$ cat src/rtl/divu_hilo_unit.sv
// divu_hilo_unit
//   Sequential unsigned divider feeding the HI/LO register pair of the ALU
//   datapath. A DIVU request accepted in IDLE runs one restoring step per
//   clock and leaves the quotient in LO and the remainder in HI. A zero
//   divisor skips the iteration and writes LO = all ones, HI = dividend.
//
// Ports
//   clk        in   1      rising-edge clock
//   reset      in   1      synchronous, active-low reset
//   dataA      in   WIDTH  dividend (sampled on the accept edge only)
//   dataB      in   WIDTH  divisor  (sampled on the accept edge only)
//   Signal     in   6      function code; DIVU_CODE requests a divide
//   HiOut      out  WIDTH  remainder of the last completed divide
//   LoOut      out  WIDTH  quotient of the last completed divide
//   busy       out  1      high exactly while the iteration is running
//   done       out  1      one-cycle pulse, HiOut/LoOut were just written
//   state_dbg  out  2      current FSM state (IDLE=0, RUN=1, DONE=2)
//
// Handshake: a request is a single-cycle look at Signal while the unit is
// idle (busy==0 and done==0). Requests seen in RUN or DONE are dropped, not
// queued; the requester reissues after done or once busy is low.
module divu_hilo_unit #(
   parameter int         WIDTH     = 32,
   parameter logic [5:0] DIVU_CODE = 6'b011011
) (
   input  logic             clk,
   input  logic             reset,
   input  logic [WIDTH-1:0] dataA,
   input  logic [WIDTH-1:0] dataB,
   input  logic [5:0]       Signal,
   output logic [WIDTH-1:0] HiOut,
   output logic [WIDTH-1:0] LoOut,
   output logic             busy,
   output logic             done,
   output logic [1:0]       state_dbg
);

   localparam int CW = $clog2(WIDTH);

   typedef enum logic [1:0] {
      IDLE = 2'd0,
      RUN  = 2'd1,
      DONE = 2'd2
   } state_t;

   state_t           state;
   logic [WIDTH:0]   rem;       // partial remainder, one guard bit
   logic [WIDTH-1:0] quo;       // dividend shifting out, quotient shifting in
   logic [WIDTH-1:0] dvs;
   logic [CW-1:0]    cnt;

   logic [WIDTH:0]   rem_shift;
   logic [WIDTH:0]   rem_next;
   logic [WIDTH-1:0] quo_next;
   logic             take;

   // One restoring step: bring in the next dividend bit, subtract the
   // divisor when it fits and record a 1 in the quotient.
   always_comb begin
      rem_shift = {rem[WIDTH-1:0], quo[WIDTH-1]};
      take      = (rem_shift >= {1'b0, dvs});
      rem_next  = take ? (rem_shift - {1'b0, dvs}) : rem_shift;
      quo_next  = {quo[WIDTH-2:0], take};
   end

   assign state_dbg = state;

   always_ff @(posedge clk) begin
      if (!reset) begin
         state <= IDLE;
         rem   <= '0;
         quo   <= '0;
         dvs   <= '0;
         cnt   <= '0;
         HiOut <= '0;
         LoOut <= '0;
         busy  <= 1'b0;
         done  <= 1'b0;
      end else begin
         case (state)
            IDLE: begin
               if (Signal == DIVU_CODE) begin
                  rem <= '0;
                  quo <= dataA;
                  dvs <= dataB;
                  cnt <= '0;
                  if (dataB != '0) begin
                     state <= RUN;
                     busy  <= 1'b1;
                  end else begin
                     state <= DONE;
                     LoOut <= '1;
                     HiOut <= dataA;
                     done  <= 1'b1;
                  end
               end
            end
            RUN: begin
               rem <= rem_next;
               quo <= quo_next;
               cnt <= cnt + 1'b1;
               if (cnt == CW'(WIDTH - 1)) begin
                  LoOut <= quo_next;
                  HiOut <= rem_next[WIDTH-1:0];
                  state <= DONE;
                  busy  <= 1'b0;
                  done  <= 1'b1;
               end
            end
            DONE: begin
               state <= IDLE;
               done  <= 1'b0;
            end
            default: begin
               state <= IDLE;
               busy  <= 1'b0;
               done  <= 1'b0;
            end
         endcase
      end
   end

endmodule

$ cat config.mk
export PLATFORM = ihp-sg13g2
export DESIGN_NAME = divu_hilo_unit
export DESIGN_NICKNAME = d
export VERILOG_FILES = /design/src/rtl/divu_hilo_unit.sv
export SDC_FILE = /design/constraint.sdc
export NUM_CORES = 1
export LEC_CHECK = 0
export BUFFER_PORTS_ARGS = -buffer_cell sg13g2_buf_2
export CAP_MARGIN = 15
export CORE_MARGIN = 20
export CORE_UTILIZATION = 60
export CTS_CLUSTER_SIZE = 4
export DETAILED_ROUTE_END_ITERATION = 16
export PLACE_DENSITY = 0.85
export SYNTH_ARGS = -nofsm -noshare
export SYNTH_HDL_FRONTEND = slang
export SYNTH_SLANG_ARGS = --single-unit
$ cat constraint.sdc
create_clock -name clk -period 7.8 [get_ports clk]
set_clock_uncertainty 0.2 [all_clocks]
set_input_delay 0.78 -clock clk [delete_from_list [all_inputs] [get_ports clk]]
set_output_delay 0.78 -clock clk [all_outputs]
set_load 0.05 [all_outputs]
==> run summary <==
Primary flip-flop cell chosen by synthesis mapping: dfrbpq_1
Crit Path Class: register to register
Worst Tran Pin Value: 0.538 ns
CTS resizes: 0
Failing checks: fanout limit
Reg power frac: 0.537
WL Metal4: 1.92 mm
Total power: 2.20 mW
Kind of path behind the tightest hold check: register to register
Number of max-cap violations: 0
Drt pass-1 iters: 4
Pwr dens: 99.7 nW/µm²
Clock Sinks: 169
Antenna violations before repair: 0
# IOs: 140
Cells after Synth: 1224
Net Sw Frac: 0.168
Cell area after layout: 22100 µm²
Clk network pwr share: 0.410
Internal power: 1.83 mW
Maximum fanout along the worst path: 8
Number of H-tree levels: 5
Outcome: complete, but fails checks
Detail Placement HPWL: 31.1 mm
ANT cells: 0
Drt drc: 0
Final setup margin: 4.54 ns
Postcts setup bufs: 0
Layout net count: 1653
First-pass GRT wire length: 61.2 mm
Critical Path End Type: register
Cts bufs inserted: 49
Routed wl Metal3: 16.2 mm
Tapcells: 0
Final GP Congestion: 0.532
WL/cell: 24.8 µm
Synthesized flop and latch total: 169
Metal2 Wirelength: 21.3 mm
P_leak: 594 nW
Area grow syn2layout: 21.4%
Min-Delay Path Depth: 2
NetSw: 370 µW
Hold buffers post-CTS: 0
Hold WS: 0.0981 ns
Syn. warnings: 1
Worst EP arrival: 3.32 ns
IO buf count: 139
Synth area leaders: dfrbpq_1 45%, a21oi_1 7.8%, nand2_1 5.4%
R2R depth: 16
Vias in the first global route: 9288
Synthesized cell area: 18200 µm²
Final Max Slew Viols: 0
Netlist cell types: 35
Setup TNS: 0 ns
Fmax achieved: 307 MHz
Die ar.: 45900 µm²
CTS root buf: buf_8
Post-synthesis average cell area: 14.9 µm²
Reg clk slew, reported paths: 0.03 ns
Crit share post-route: 0.418
Dpl cell area: 20500 µm²
Most frequent cells in the layout: 169 x dfrbpq_1, 169 x tiehi, 157 x a21oi_1
Pre-CTS WS: 4.56 ns
Core Rows: 45
Worst-Skew Late Latency: 0.37 ns
RSZ-0062 raised after global routing: false
Peak VDD IR: 1.50 mV
Total Routing Usage GR: 0.114
Final setup fails: 0
Routed Antenna Nets: 0
Worst Path Required: 7.86 ns
R2R Setup Slk: 4.54 ns
Worst R2R End: rem[8]$_SDFFE_PN0P_
DR vias/cell: 5.90
Layout cell share with drive strength beyond 1: 0.121
Post-synth top area cell: dfrbpq_1
Grt total ovfl: 0
Core area: 29600 µm²
Register area share after synthesis: 0.455
Die Width: 214 µm
Final Hold Fails: 0
Die height: 214 µm
Setup crit start kind: register
Crit path time final: 3.26 ns
Hold path startpoint: done$_SDFFE_PN0P_
DR vias: 9376
Max-fanout violation count: 1
Synth top area share: 0.455
Final wirelength: 39.4 mm
Hold EP: done$_SDFFE_PN0P_
Max-Slew Margin vs Limit: 0.786
CTS tree: built
Initial Util: 0.616
Reg-to-reg startpoint: dvs[0]$_SDFFE_PN0P_
Logic pwr share: 0.053
Longest Clk Path Bufs: 3
Initial DRC Count: 688
Largest net degree at the start of global routing: 17
-- registers in the layout (all words and copies together), names as in the netlist --
name	flops
quo	32
LoOut	32
cnt	5
busy	1
dvs	32
HiOut	32
state_dbg	2
done	1
rem	32
-- Yosys cell counts (3+ instances only) --
cell,count
dfrbpq_1,169
a21oi_1,157
nand2_1,135
nor2_1,110
buf_1,87
o21ai_1,81
nor3_1,75
and2_1,66
nand2b_1,44
mux2_1,36
nor2b_1,32
inv_1,31
xnor2_1,31
xor2_1,24
nand4_1,23
nand3_1,22
a21o_1,20
nor4_1,16
a221oi_1,12
or3_1,11
buf_2,7
or2_1,7
a22oi_1,4
and3_1,4
and4_1,4
nand3b_1,3
-- cells by family after synthesis --
kind of cell / share of synthesized area
AND/OR/NAND/NOR: 0.263
multiplexers: 0.0359
other: 0.000398
AO/OA/AOI/OAI: 0.146
XOR/XNOR: 0.0438
flip-flops: 0.455
buffers and inverters: 0.0566
-- worst max-delay path: stages, from the launching register on --
cell,delay [ns]
dfrbpq_1,0.19
nor2b_2,0.14
a221oi_1,0.15
o21ai_1,0.24
a21oi_2,0.12
a221oi_1,0.31
a21oi_1,0.13
or4_1,0.28
o21ai_1,0.21
and2_1,0.19
buf_1,0.17
buf_1,0.17
buf_1,0.20
or3_1,0.14
a21oi_1,0.09
a21o_1,0.13
and2_1,0.07
-- worst max path at each step --
stage / from / to / slack (ns) / cells after the start
2_1_floorplan: dvs[0]$_SDFFE_PN0P_ / HiOut[25]$_SDFFE_PN0P_ / 5.37 / 16
3_3_place_gp: dataB[7] / HiOut[4]$_SDFFE_PN0P_ / 4.60 / 12
3_5_place_dp: dataB[6] / HiOut[6]$_SDFFE_PN0P_ / 4.56 / 12
4_1_cts: dvs[0]$_SDFFE_PN0P_ / rem[8]$_SDFFE_PN0P_ / 4.58 / 16
5_1_grt: dvs[1]$_SDFFE_PN0P_ / rem[8]$_SDFFE_PN0P_ / 4.26 / 16
6_report: dvs[0]$_SDFFE_PN0P_ / rem[8]$_SDFFE_PN0P_ / 4.54 / 16
-- area by class of cell --
class | count | area (µm²)
Multi-Input combinational cell | 923 | 8900
Sequential cell | 169 | 8280
Fill cell | 1345 | 7450
Timing Repair Buffer | 238 | 1980
Clock buffer | 49 | 1500
Tie cell | 169 | 1230
Inverter | 31 | 169
Clock inverter | 9 | 49.0
-- per-layer routing --
metal,share of wire,track usage,vias to the layer above
Metal1,-,-,4846
Metal2,0.54,0.302,4218
Metal3,0.41,0.167,312
Metal4,0.049,0.00330,0
Metal5,0,0,-
-- power by group through the flow --
stage                     logic [mW]  registers [mW]  clock network [mW]
after floorplan               0.0909            1.19                   0
after global placement         0.111            1.19                   0
after detailed placement       0.113            1.19                   0
after CTS                      0.114            1.18               0.910
after global routing           0.129            1.18               0.953
final                          0.117            1.18               0.904
-- through the flow --
step                std cells  utilization
floorplan                1392            -
global placement         1530        0.695
detailed placement       1530        0.695
CTS                      1588        0.748
global route             1588        0.748
finish                   1588        0.748
(Power assumes the default switching activity.)
